### config.mk
export PLATFORM = ihp-sg13g2
export DESIGN_NAME = v_upd_ingress
export DESIGN_NICKNAME = d
export VERILOG_FILES = /design/src/rtl/v_pkg.sv /design/src/rtl/v_upd_fifo.sv /design/src/rtl/v_upd_ingress.sv
export SDC_FILE = /design/constraint.sdc
export NUM_CORES = 1
export LEC_CHECK = 0
export BUFFER_PORTS_ARGS = -buffer_cell sg13g2_buf_2
export CORE_ASPECT_RATIO = 0.75
export CORE_MARGIN = 20
export CORE_UTILIZATION = 35
export CTS_BUF_LIST = sg13g2_buf_8
export DETAILED_ROUTE_END_ITERATION = 8
export SKIP_CTS_REPAIR_TIMING = 1
export SLEW_MARGIN = 25
export SYNTH_ARGS = -nofsm -noshare
export SYNTH_HDL_FRONTEND = slang
export SYNTH_SLANG_ARGS = --single-unit
### constraint.sdc
create_clock -name clk -period 1.5 [get_ports clk]
set_clock_uncertainty 0.1 [all_clocks]
set_input_delay 0.075 -clock clk [delete_from_list [all_inputs] [get_ports clk]]
set_output_delay 0.075 -clock clk [all_outputs]
set_load 0.03 [all_outputs]
### src/rtl/v_pkg.sv
// Shared types for the list-engine update path: command payload fields,
// the bundled update record and the ingress sequencer states.
package v_pkg;

   localparam int ID_W   = 8;
   localparam int KEY_W  = 16;
   localparam int SIZE_W = 16;

   typedef logic [ID_W-1:0]   id_t;
   typedef logic [KEY_W-1:0]  key_t;
   typedef logic [SIZE_W-1:0] size_t;

   typedef enum logic [1:0] {
      CMD_ADD = 2'd0,
      CMD_MOD = 2'd1,
      CMD_DEL = 2'd2,
      CMD_CLR = 2'd3
   } cmd_t;

   typedef struct packed {
      id_t   prod_id;
      cmd_t  cmd;
      key_t  key;
      size_t size;
   } upd_t;

   typedef enum logic [1:0] {
      IDLE  = 2'd0,
      ISSUE = 2'd1,
      HOLD  = 2'd2
   } ingress_state_t;

endpackage

### src/rtl/v_upd_fifo.sv
// Register FIFO of update records with push/pop/flush; occupancy is kept as a
// separate counter one bit wider than the pointers so full and empty are exact.
module v_upd_fifo
   import v_pkg::*;
#(
   parameter int DEPTH = 8
) (
   input  logic                     clk,
   input  logic                     rst,
   input  logic                     push,
   input  logic                     pop,
   input  logic                     flush,
   input  upd_t                     din,
   output upd_t                     dout,
   output logic                     full,
   output logic                     empty,
   output logic [$clog2(DEPTH):0]   level
);

   localparam int PTR_W = $clog2(DEPTH);
   localparam int LVL_W = PTR_W + 1;

   upd_t             mem [DEPTH];
   logic [PTR_W-1:0] wr_ptr;
   logic [PTR_W-1:0] rd_ptr;
   logic             do_push;
   logic             do_pop;

   // Flush dominates both operations so a cleared FIFO never sees a stray entry.
   assign do_push = push & ~full & ~flush;
   assign do_pop  = pop & ~empty & ~flush;

   always_ff @(posedge clk or negedge rst) begin
      if (!rst) begin
         wr_ptr <= '0;
         rd_ptr <= '0;
         level  <= '0;
      end else if (flush) begin
         wr_ptr <= '0;
         rd_ptr <= '0;
         level  <= '0;
      end else begin
         if (do_push) wr_ptr <= wr_ptr + PTR_W'(1);
         if (do_pop)  rd_ptr <= rd_ptr + PTR_W'(1);
         case ({do_push, do_pop})
            2'b10:   level <= level + LVL_W'(1);
            2'b01:   level <= level - LVL_W'(1);
            default: level <= level;
         endcase
      end
   end

   always_ff @(posedge clk) begin
      if (do_push) mem[wr_ptr] <= din;
   end

   assign dout  = mem[rd_ptr];
   assign full  = (level == LVL_W'(DEPTH));
   assign empty = (level == '0);

endmodule

### src/rtl/v_upd_ingress.sv
// Ingress buffer in front of the list engine update bus: queues producer
// commands and issues them as single-cycle registered pulses, throttled by busy.
module v_upd_ingress
   import v_pkg::*;
#(
   parameter int DEPTH   = 8,
   parameter int HOLDOFF = 2
) (
   input  logic                    clk,
   input  logic                    rst,
   input  logic                    i_in_vld,
   input  id_t                     i_in_prod_id,
   input  cmd_t                    i_in_cmd,
   input  key_t                    i_in_key,
   input  size_t                   i_in_size,
   output logic                    o_in_rdy,
   input  logic                    i_flush,
   input  logic                    i_busy_r,
   output logic                    o_upd_vld_r,
   output id_t                     o_upd_prod_id_r,
   output cmd_t                    o_upd_cmd_r,
   output key_t                    o_upd_key_r,
   output size_t                   o_upd_size_r,
   output logic [$clog2(DEPTH):0]  o_level_r,
   output logic [31:0]             o_issued_r,
   output ingress_state_t          o_state_r
);

   // Handshake: a command transfers on a rising clk edge where i_in_vld and
   // o_in_rdy are both high; o_in_rdy never looks at a same-cycle pop.
   localparam int HOLD_EFF = (HOLDOFF < 1) ? 1 : HOLDOFF;
   localparam int CNT_W    = $clog2(HOLD_EFF + 1);
   localparam logic [CNT_W-1:0] HOLD_LOAD = CNT_W'(HOLD_EFF);
   localparam logic [CNT_W-1:0] CNT_ONE   = CNT_W'(1);

   ingress_state_t   state_r, state_nxt;
   logic [CNT_W-1:0] cnt_r, cnt_nxt;
   logic             vld_nxt;
   upd_t             upd_r, upd_nxt;
   logic [31:0]      issued_nxt;
   upd_t             in_upd;
   upd_t             head;
   logic             fifo_full;
   logic             fifo_empty;
   logic             push;
   logic             pop;

   assign in_upd   = '{prod_id: i_in_prod_id, cmd: i_in_cmd, key: i_in_key, size: i_in_size};
   assign o_in_rdy = rst & ~fifo_full & ~i_flush;
   assign push     = i_in_vld & o_in_rdy;

   v_upd_fifo #(
      .DEPTH (DEPTH)
   ) u_fifo (
      .clk   (clk),
      .rst   (rst),
      .push  (push),
      .pop   (pop),
      .flush (i_flush),
      .din   (in_upd),
      .dout  (head),
      .full  (fifo_full),
      .empty (fifo_empty),
      .level (o_level_r)
   );

   always_ff @(posedge clk or negedge rst) begin
      if (!rst) begin
         state_r     <= IDLE;
         cnt_r       <= '0;
         o_upd_vld_r <= 1'b0;
         upd_r       <= '0;
         o_issued_r  <= '0;
      end else begin
         state_r     <= state_nxt;
         cnt_r       <= cnt_nxt;
         o_upd_vld_r <= vld_nxt;
         upd_r       <= upd_nxt;
         o_issued_r  <= issued_nxt;
      end
   end

   // The head is popped on the edge that enters ISSUE, so the ISSUE cycle is
   // exactly the cycle o_upd_vld_r is high; cnt then counts the holdoff window.
   always_comb begin
      state_nxt  = state_r;
      cnt_nxt    = cnt_r;
      vld_nxt    = 1'b0;
      upd_nxt    = upd_r;
      issued_nxt = o_issued_r;
      pop        = 1'b0;
      case (state_r)
         IDLE: begin
            if (!fifo_empty && !i_busy_r && !i_flush) begin
               pop        = 1'b1;
               state_nxt  = ISSUE;
               vld_nxt    = 1'b1;
               upd_nxt    = head;
               cnt_nxt    = HOLD_LOAD;
               issued_nxt = o_issued_r + 32'd1;
            end
         end
         ISSUE, HOLD: begin
            if (cnt_r <= CNT_ONE) begin
               state_nxt = IDLE;
               cnt_nxt   = '0;
            end else begin
               state_nxt = HOLD;
               cnt_nxt   = cnt_r - CNT_ONE;
            end
         end
         default: begin
            state_nxt = IDLE;
            cnt_nxt   = '0;
         end
      endcase
   end

   assign o_upd_prod_id_r = upd_r.prod_id;
   assign o_upd_cmd_r     = upd_r.cmd;
   assign o_upd_key_r     = upd_r.key;
   assign o_upd_size_r    = upd_r.size;
   assign o_state_r       = state_r;

endmodule

# == Word level (Yosys, flattened, before mapping) ==
# Memories as Yosys holds them, arrays and structs flattened. A register that Yosys moved wholly into a read port is not among the register bits.
# Index checks and enable logic that the tools add are counted.
# totals
ff_bits,47
mem_bits_rw,336
in_bits,47
out_inout_bits,82
wordCells,60
memories,1
# op_classes
n_addsub,6
magnitude_cmp,1
n_eq_ne,6
mux,16
bitwise,10
reduce_logical,13
# memory_table
memory,depth,word_bits,rd,rd_clocked_by_memory_dff,write_ports,line_no,rtl
u_fifo.mem,8,42,1,1,1,v_upd_fifo.sv:23,upd_t mem [DEPTH];
# ops
op,count
$add 32x1->32 const B,1
$mux 3,4
$mux 2,4
$pmux 2 s2,2
$pmux 4 s2,1
$and 1x1->1,7
$add 3x1->3 const B,2
$add 4x1->4 const B,1
$eq 2x1->1 const B,2
$eq 2x2->1 const B,2
$eq 4x4->1 const B,1
$logic_not 1->1,4
$logic_not 4->1,1
$mux 1,4
$mux 4,1
$reduce_bool 2->1,2
$sub 4x1->4 const B,1
$not 1->1,3
$reduce_bool 3->1,1
$le 2x1->1 const B,1
$logic_and 1x1->1,2
$logic_not 2->1,1
$ne 2x2->1 const B,1
$reduce_and 2->1,1
2 further kinds,2

# == Depth between registers and ports, before layout ==
# Gate-level depths: netlist of the first run.
# logic_depth
word_depth,11
depth_mapped,9
ltp_nobuf,6

# == Hierarchy ==
# A second synthesis of the first run with hierarchy kept.
# unflattened
cells_unflattened,1234
hier_area_um2,35852.4
# modules_own_cells
module,instances,cells_per_inst,area_each_um2,seq_area_each_um2
v_upd_fifo,1,992,29756.1,16950.1
v_upd_ingress,1,242,6096.3,3870.1

# == Worst setup path before layout of the first run ==
# Ideal clock, no wire load.
# synth_path
kind,flip-flop to flip-flop
start,reg u_fifo.level[0]
end,mem u_fifo.mem[0][10] (netlist bit)
setup_ns,0.122
arrival_time_ns,1.447
t_required_ns,1.278
setup_slack_ns,-0.169
path_stages_with_launch,9
path_buffers,3
synth_period_minus_slack_ns,1.669
path_cell_list,dfrbpq_1 > buf_4 > nor3_2 > a21oi_1 > nand2b_1 > nor4_1 > buf_2 > buf_8 > mux2_1
# synth_via
elab_chain_len,9
# synth_lines
item,line_no,rtl
"start, declared",v_upd_fifo.sv:17,output logic [$clog2(DEPTH):0] level
"start signal, assigned",v_upd_fifo.sv:46,2'b10: level <= level + LVL_W'(1);
"start signal, assigned",v_upd_fifo.sv:47,2'b01: level <= level - LVL_W'(1);
"start signal, assigned",v_upd_fifo.sv:48,default: level <= level;
$eq 4x4->1,v_upd_fifo.sv:58,assign full = (level == LVL_W'(DEPTH));
$not 1->1,v_upd_ingress.sv:49,assign o_in_rdy = rst & ~fifo_full & ~i_flush;
$and 1x1->1 (2 in a row),v_upd_ingress.sv:49,
named net o_in_rdy,v_upd_ingress.sv:16,"output logic o_in_rdy,"
$and 1x1->1,v_upd_ingress.sv:50,assign push = i_in_vld & o_in_rdy;
$and 1x1->1 (2 in a row),v_upd_fifo.sv:30,assign do_push = push & ~full & ~flush;
$mux 1,v_upd_fifo.sv:54,if (do_push) mem[wr_ptr] <= din;
$mux 1 (not written as such),v_upd_fifo.sv:54,
"end, declared",v_upd_fifo.sv:23,
# The timed path passes the listed nets, and every way through them passes these cells.

# == Final worst setup path of the first run ==
# layout_path
start,reg u_fifo.level[0]
end,mem u_fifo.mem[7][2] (netlist bit)
# layout_via
elab_chain_len,9
# layout_lines
item,line_no
$eq 4x4->1 *,v_upd_fifo.sv:58
$not 1->1 *,"v_upd_fifo.sv:30, v_upd_ingress.sv:49"
$and 1x1->1 (2 in a row),v_upd_ingress.sv:49
$and 1x1->1,v_upd_ingress.sv:50
$and 1x1->1 * (2 in a row),v_upd_fifo.sv:30
$mux 1 *,v_upd_fifo.sv:54
$mux 1 (not written as such) *,v_upd_fifo.sv:54
# Mark *: on every way between the ends. The rest lies on a longest branch, timed or not.

==> results.tsv, run 1 <==
stage	metric	value	unit
clocking	cts_tree	done	
placed_design	place_hpwl	46300	um
die	dieArea	0.1269	mm2
finish	antennaDiodeCount	0	
route	routed_wl	61620	um
setup_path	cp.arrival	1520	ps
route	drc_errors	0	
grt	first_global_vias	12190	
sta	hold_viol	0	
logic_synthesis	syn_area_per_cell	26.66	um2
logic_synthesis	synthTopCellsByArea	dfrbpq_1 60%, mux2_1 18%, mux4_1 9.2%	
grt	grt-ovfl-total	0	
route	vias	11160	
logic_synthesis	synth_area	0.03493	mm2
route	viasPerCell	5.791	
die	n_tap_cell	0	
sta	fin_setup_tns	0	ps
route	postRouteAntennaNets	0	
power_and_ir_drop	intPower	0.02262	W
clocking	htreeDepth	3	
clocking	clock_path_buffers	3	
logic_synthesis	ys.flop_type	dfrbpq_1	
die	top_level_ports	129	
route	first_pass_iters	4	
finish	nets	1972	
setup_path	end_kind	register	
sta	report.final.slew_viol_count	0	
setup_path	required	1600	ps
setup_path	critical_path_class	reg2reg	
die	start_util	35.73	%
power_and_ir_drop	pwr-share-seq	63.3	%
sta	fin_crit	1421	ps
grt	gr-usage-all-layers	6.166	%
sta	setup_viol	0	
grt	grt_max_degree	9	
placed_design	port_buffers	128	
route	wl_per_cell	31.98	um
sta	worst_slew_pin_slew	278.7	ps
power_and_ir_drop	clkPwrFrac	21.3	%
clocking	clock_latency	320	ps
clocking	clkTransAtPathRegs	30	ps
logic_synthesis	yosysTopAreaCell	dfrbpq_1	
logic_synthesis	ys_ff_latch	425	
grt	grt_pass1_wl	91920	um
grt	antenna_found_initial	0	
logic_synthesis	synth_cell_type_count	34	
logic_synthesis	syn_inst	1310	
clocking	cts_made_buffers	63	
logic_synthesis	post-synth-top-area-fraction	59.60	%
die	die_w	404.8	um
sta	maxSlewHeadroom	88.89	%
finish	drive_gt1_share	16.04	%
power_and_ir_drop	power_frac_comb	15.4	%
status	outcome	complete, no violations	
job	drv_cap	0	
setup_path	critPathLaunchType	register	
power_and_ir_drop	p_sw_share	19.56	%
route	drt_iter0_drc	405	
power_and_ir_drop	fin_total_pwr	0.02812	W
logic_synthesis	seq_area_frac_synth	59.60	%
placed_design	place.gp.congestion	0.4842	
die	row_count	71	
sta	clock.fmax	0.7035	GHz
die	coreArea	0.09778	mm2
clocking	root_buffer	buf_8	
power_and_ir_drop	powerDensity	677.9	mW/mm2
die	die_h	313.6	um
power_and_ir_drop	p_sw	0.005501	W
clocking	clock-sinks	425	
finish	area_growth	18.77	%
sta	period_share	94.77	%
power_and_ir_drop	ir_drop	0.008399	V
hold_path	hold_class	in2reg	
logic_synthesis	ys_warn_count	1	
setup_path	crit_fanout	8	
sta	drv_fanout	0	
power_and_ir_drop	p_leak	3787	nW
==> worst max-delay path, stage by stage (launching register included) <==
cell and delay (ps):
dfrbpq_2 200, nor3_2 150, a21oi_2 140, and2_2 140, nand4_1 70, buf_4 170
buf_4 160, mux2_1 180
==> sequential cells by signal, indices dropped and copies added (netlist names), 2 cells and up <==
register	count
cnt_r	2
u_fifo.level	4
o_upd_cmd_r	2
o_upd_size_r	16
u_fifo.rd_ptr	3
o_upd_prod_id_r	8
u_fifo.mem	336
o_state_r	2
o_upd_key_r	16
u_fifo.wr_ptr	3
o_issued_r	32
==> per-stage QoR <==
| step | area (um2) | std cells | setup WS [ps] | hold WS [ps] | utilization [%] |
|---|---|---|---|---|---|
| 2_1_floorplan | 37370 | 1645 | 15.10 | 72.01 | - |
| 6_report | 41490 | 1927 | 78.51 | 12.31 | 42.43 |
| 5_1_grt | 41490 | 1927 | -21.64 | 1.400 | 42.43 |
| 3_5_place_dp | 39040 | 1810 | -89.53 | 176.0 | 39.93 |
| 3_3_place_gp | 39040 | 1810 | -66.80 | 166.0 | 39.93 |
| 4_1_cts | 40600 | 1877 | -117.0 | -131.5 | 41.52 |
==> path summary, 6_finish.rpt <==
path                                       from               end  slack (ps)  depth (start not counted)
worst max-delay path            u_fifo.level[0]  u_fifo.mem[7][2]          80                          7
worst min-delay path                   i_in_vld  u_fifo.wr_ptr[2]          10                          5
worst max register to register  u_fifo.level[0]  u_fifo.mem[7][2]          80                          7
worst min register to register   o_upd_key_r[6]    o_upd_key_r[6]         180                          2
max in group asynchronous                   rst    o_issued_r[14]         510                          4
min in group asynchronous                   rst   u_fifo.level[3]         120                          2
==> power groups by stage <==
stage	combinational, W	clock, W	sequential [W]
after detailed placement	0.00424	0	0.0180
final	0.00432	0.00599	0.0178
after global routing	0.00471	0.00649	0.0179
after floorplan	0.00243	0	0.0183
after global placement	0.00419	0	0.0179
after CTS	0.00425	0.00609	0.0178
==> layout make-up <==
type	count	area (um2)
sequential	425	20820
clock inverter	2	23.59
timing repair buffer	351	4110
inverter	9	50.80
tie	336	2439
fill	5634	56290
clock buffer	65	1533
multi-input combinational	739	12510
==> layout by cell type, fill, tap and decap left out, types with 47 or more instances in the layout <==
cell type  count
buf_1         83
buf_8        105
mux4_1        84
tiehi        336
buf_2        157
dfrbpq_1     423
nand2_1       59
a21oi_1       47
mux2_1       338
==> metal layers <==
layer	global-route usage [%]	wire length, um
Metal2	14.75	33270
Metal3	10.28	27920
Metal4	0.08970	422
Metal5	0	0
==> synthesized netlist by cell type, types with 11 or more instances <==
master and number:
nand2_1 59, o21ai_1 44, buf_2 22, xor2_1 13, mux4_1 84, a21oi_1 48
buf_8 33, nand4_1 16, xnor2_1 27, dfrbpq_1 425, mux2_1 338, nor2_1 11
nand3_1 12, buf_1 72, nor2b_1 44
==> cell families after synthesis <==
family / count (synthesis) / share of synthesized area (%)
simple gates: 182 / 4.690
compound gates: 95 / 2.493
xor+xnor: 40 / 1.662
buf+inv: 145 / 4.810
other cells: 1 / 0.02078
mux: 422 / 26.72
flops: 425 / 59.60
No activity file was read; power rests on OpenSTA's default activity.
==> run 2, diff against run 1 <==
--- a/config.mk
+++ b/config.mk
@@ -8,2 +8,3 @@
 export BUFFER_PORTS_ARGS = -buffer_cell sg13g2_buf_2
+export CAP_MARGIN = 0
 export CORE_ASPECT_RATIO = 0.75
@@ -13,2 +14,3 @@
 export DETAILED_ROUTE_END_ITERATION = 8
+export RECOVER_POWER = 25
 export SKIP_CTS_REPAIR_TIMING = 1
--- a/constraint.sdc
+++ b/constraint.sdc
@@ -4,2 +4,2 @@
 set_output_delay 0.075 -clock clk [all_outputs]
-set_load 0.03 [all_outputs]
+set_load 0.05 [all_outputs]
==> results.tsv, run 2 (same netlist as run 1, synthesis figures left out) <==
stage	metric	value	unit
setup_path	crit_fanout	8	
clocking	clock_latency	320	ps
finish	largest_registers	u_fifo.mem (336), o_issued_r (32)	
clocking	clock_path_buffers	3	
clocking	cts_made_buffers	63	
placed_design	port_buffers	128	
status	violations	hold timing	
die	dieArea	0.1269	mm2
setup_path	required	1600	ps
sta	setup_viol	0	
finish	drive_gt1_share	12.37	%
sta	whs	-84.37	ps
clocking	clock-sinks	425	
sta	rsz0062_at_grt	true	
sta	fin_setup_tns	0	ps
die	die_h	313.6	um
setup_path	crit_buf_inv	3	
route	routed_wl	60220	um
finish	area_growth	17.90	%
sta	hold_viol	8	
route	first_pass_iters	4	
sta	maxSlewHeadroom	89.08	%
placed_design	place_area	0.03894	mm2
finish	largest-register	u_fifo.mem	
route	vias	11110	
setup_path	critPathLaunchType	register	
job	drv_cap	0	
grt	antenna_found_initial	0	
clocking	clkTransAtPathRegs	30	ps
die	row_count	71	
setup_path	ff2ff_setup_slack	60	ps
power_and_ir_drop	p_leak	3787	nW
sta	period_share	96.23	%
sta	drv_fanout	0	
setup_path	cp_slowest_cell	dfrbpq_2	
setup_path	critical_path_class	reg2reg	
grt	grt_pass1_wl	91570	um
clocking	htreeDepth	3	
sta	worst_slew_pin_slew	273.8	ps
placed_design	place_hpwl	45250	um
finish	instances_no_fill	1924	
grt	gr-usage-all-layers	6.105	%
clocking	root_buffer	buf_8	
clocking	cts_tree	done	
placed_design	post-place-cells	1809	
grt	grt_max_degree	9	
finish	largest_reg_flops	336	
hold_path	hold_class	in2reg	
die	die_w	404.8	um
setup_path	end_kind	register	
setup_path	max_stage_delay	230	ps
route	top_layer	Metal4	
sta	clock.fmax	0.6928	GHz
route	routed-wl-metal4	340	um
finish	antennaDiodeCount	0	
route	wl_per_cell	31.30	um
route	postRouteAntennaNets	0	
grt	grt-ovfl-total	0	
finish	fin_area	0.04118	mm2
route	wl_metal3	26550	um
finish	final_cell_mix	410 x dfrbpq_1, 338 x mux2_1, 336 x tiehi	
placed_design	place.gp.congestion	0.4642	
die	top_level_ports	129	
finish	final_common_cell	dfrbpq_1	
route	metal2_length	33330	um
route	viasPerCell	5.772	
setup_path	path_cells	nor3_2 > a21oi_2 > nand2b_2 > buf_1 > nor3_2 > buf_4 > buf_16 > mux2_1	
finish	nets	1969	
setup_path	cp.arrival	1540	ps
die	coreArea	0.09778	mm2
power_and_ir_drop	powerDensity	688.8	mW/mm2
power_and_ir_drop	ir_drop	0.01186	V
die	start_util	35.73	%
sta	report.final.slew_viol_count	0	
status	outcome	finished with violations	
sta	fin_crit	1443	ps
setup_path	crit_top_cell	nor3_2	
die	n_tap_cell	0	
route	drc_errors	0	
grt	first_global_vias	12290	
route	drt_iter0_drc	329	
setup_path	cp_top_family	buffers and inverters	
==> run 2: layer usage <==
metal | up-vias | track usage [%]
Metal4 | 0 | 0
Metal1 | 6022 | -
Metal5 | - | 0
Metal3 | 55 | 10.06
Metal2 | 5028 | 14.84
==> run 2: report_power, final <==
group	switching, W	internal, W
Combinational	0.00251	0.00204
Clock	0.00279	0.00320
Sequential	0.000546	0.0173
Total	0.00585	0.0225
==> run 2: metrics by stage <==
stage	setup WS, ps	total power, W	util (%)
5_1_grt	-22.71	0.02938	42.12
2_1_floorplan	-54.21	0.02118	-
3_3_place_gp	17.45	0.02254	39.83
3_5_place_dp	-63.82	0.02263	39.83
4_1_cts	-67.17	0.02860	41.41
6_report	56.51	0.02837	42.12
==> run 2: worst paths after layout <==
| kind | start | end | cells after the start |
|---|---|---|---|
| max | u_fifo.level[1] | u_fifo.mem[6][26] | 8 |
| min | i_in_size[10] | u_fifo.mem[6][10] | 2 |
| max reg2reg | u_fifo.level[1] | u_fifo.mem[6][26] | 8 |
| min reg2reg | o_issued_r[31] | o_issued_r[31] | 1 |
| max in group asynchronous | rst | o_upd_key_r[2] | 6 |
| min in group asynchronous | rst | u_fifo.rd_ptr[1] | 2 |
==> run 2: final cells by class <==
cell class | count | area [um2]
sequential | 425 | 20850
clock buffer | 65 | 1533
tie | 336 | 2439
clock inverter | 2 | 18.14
inverter | 9 | 48.99
multi-input combinational | 739 | 12490
timing repair buffer | 348 | 3803
fill | 5701 | 56590
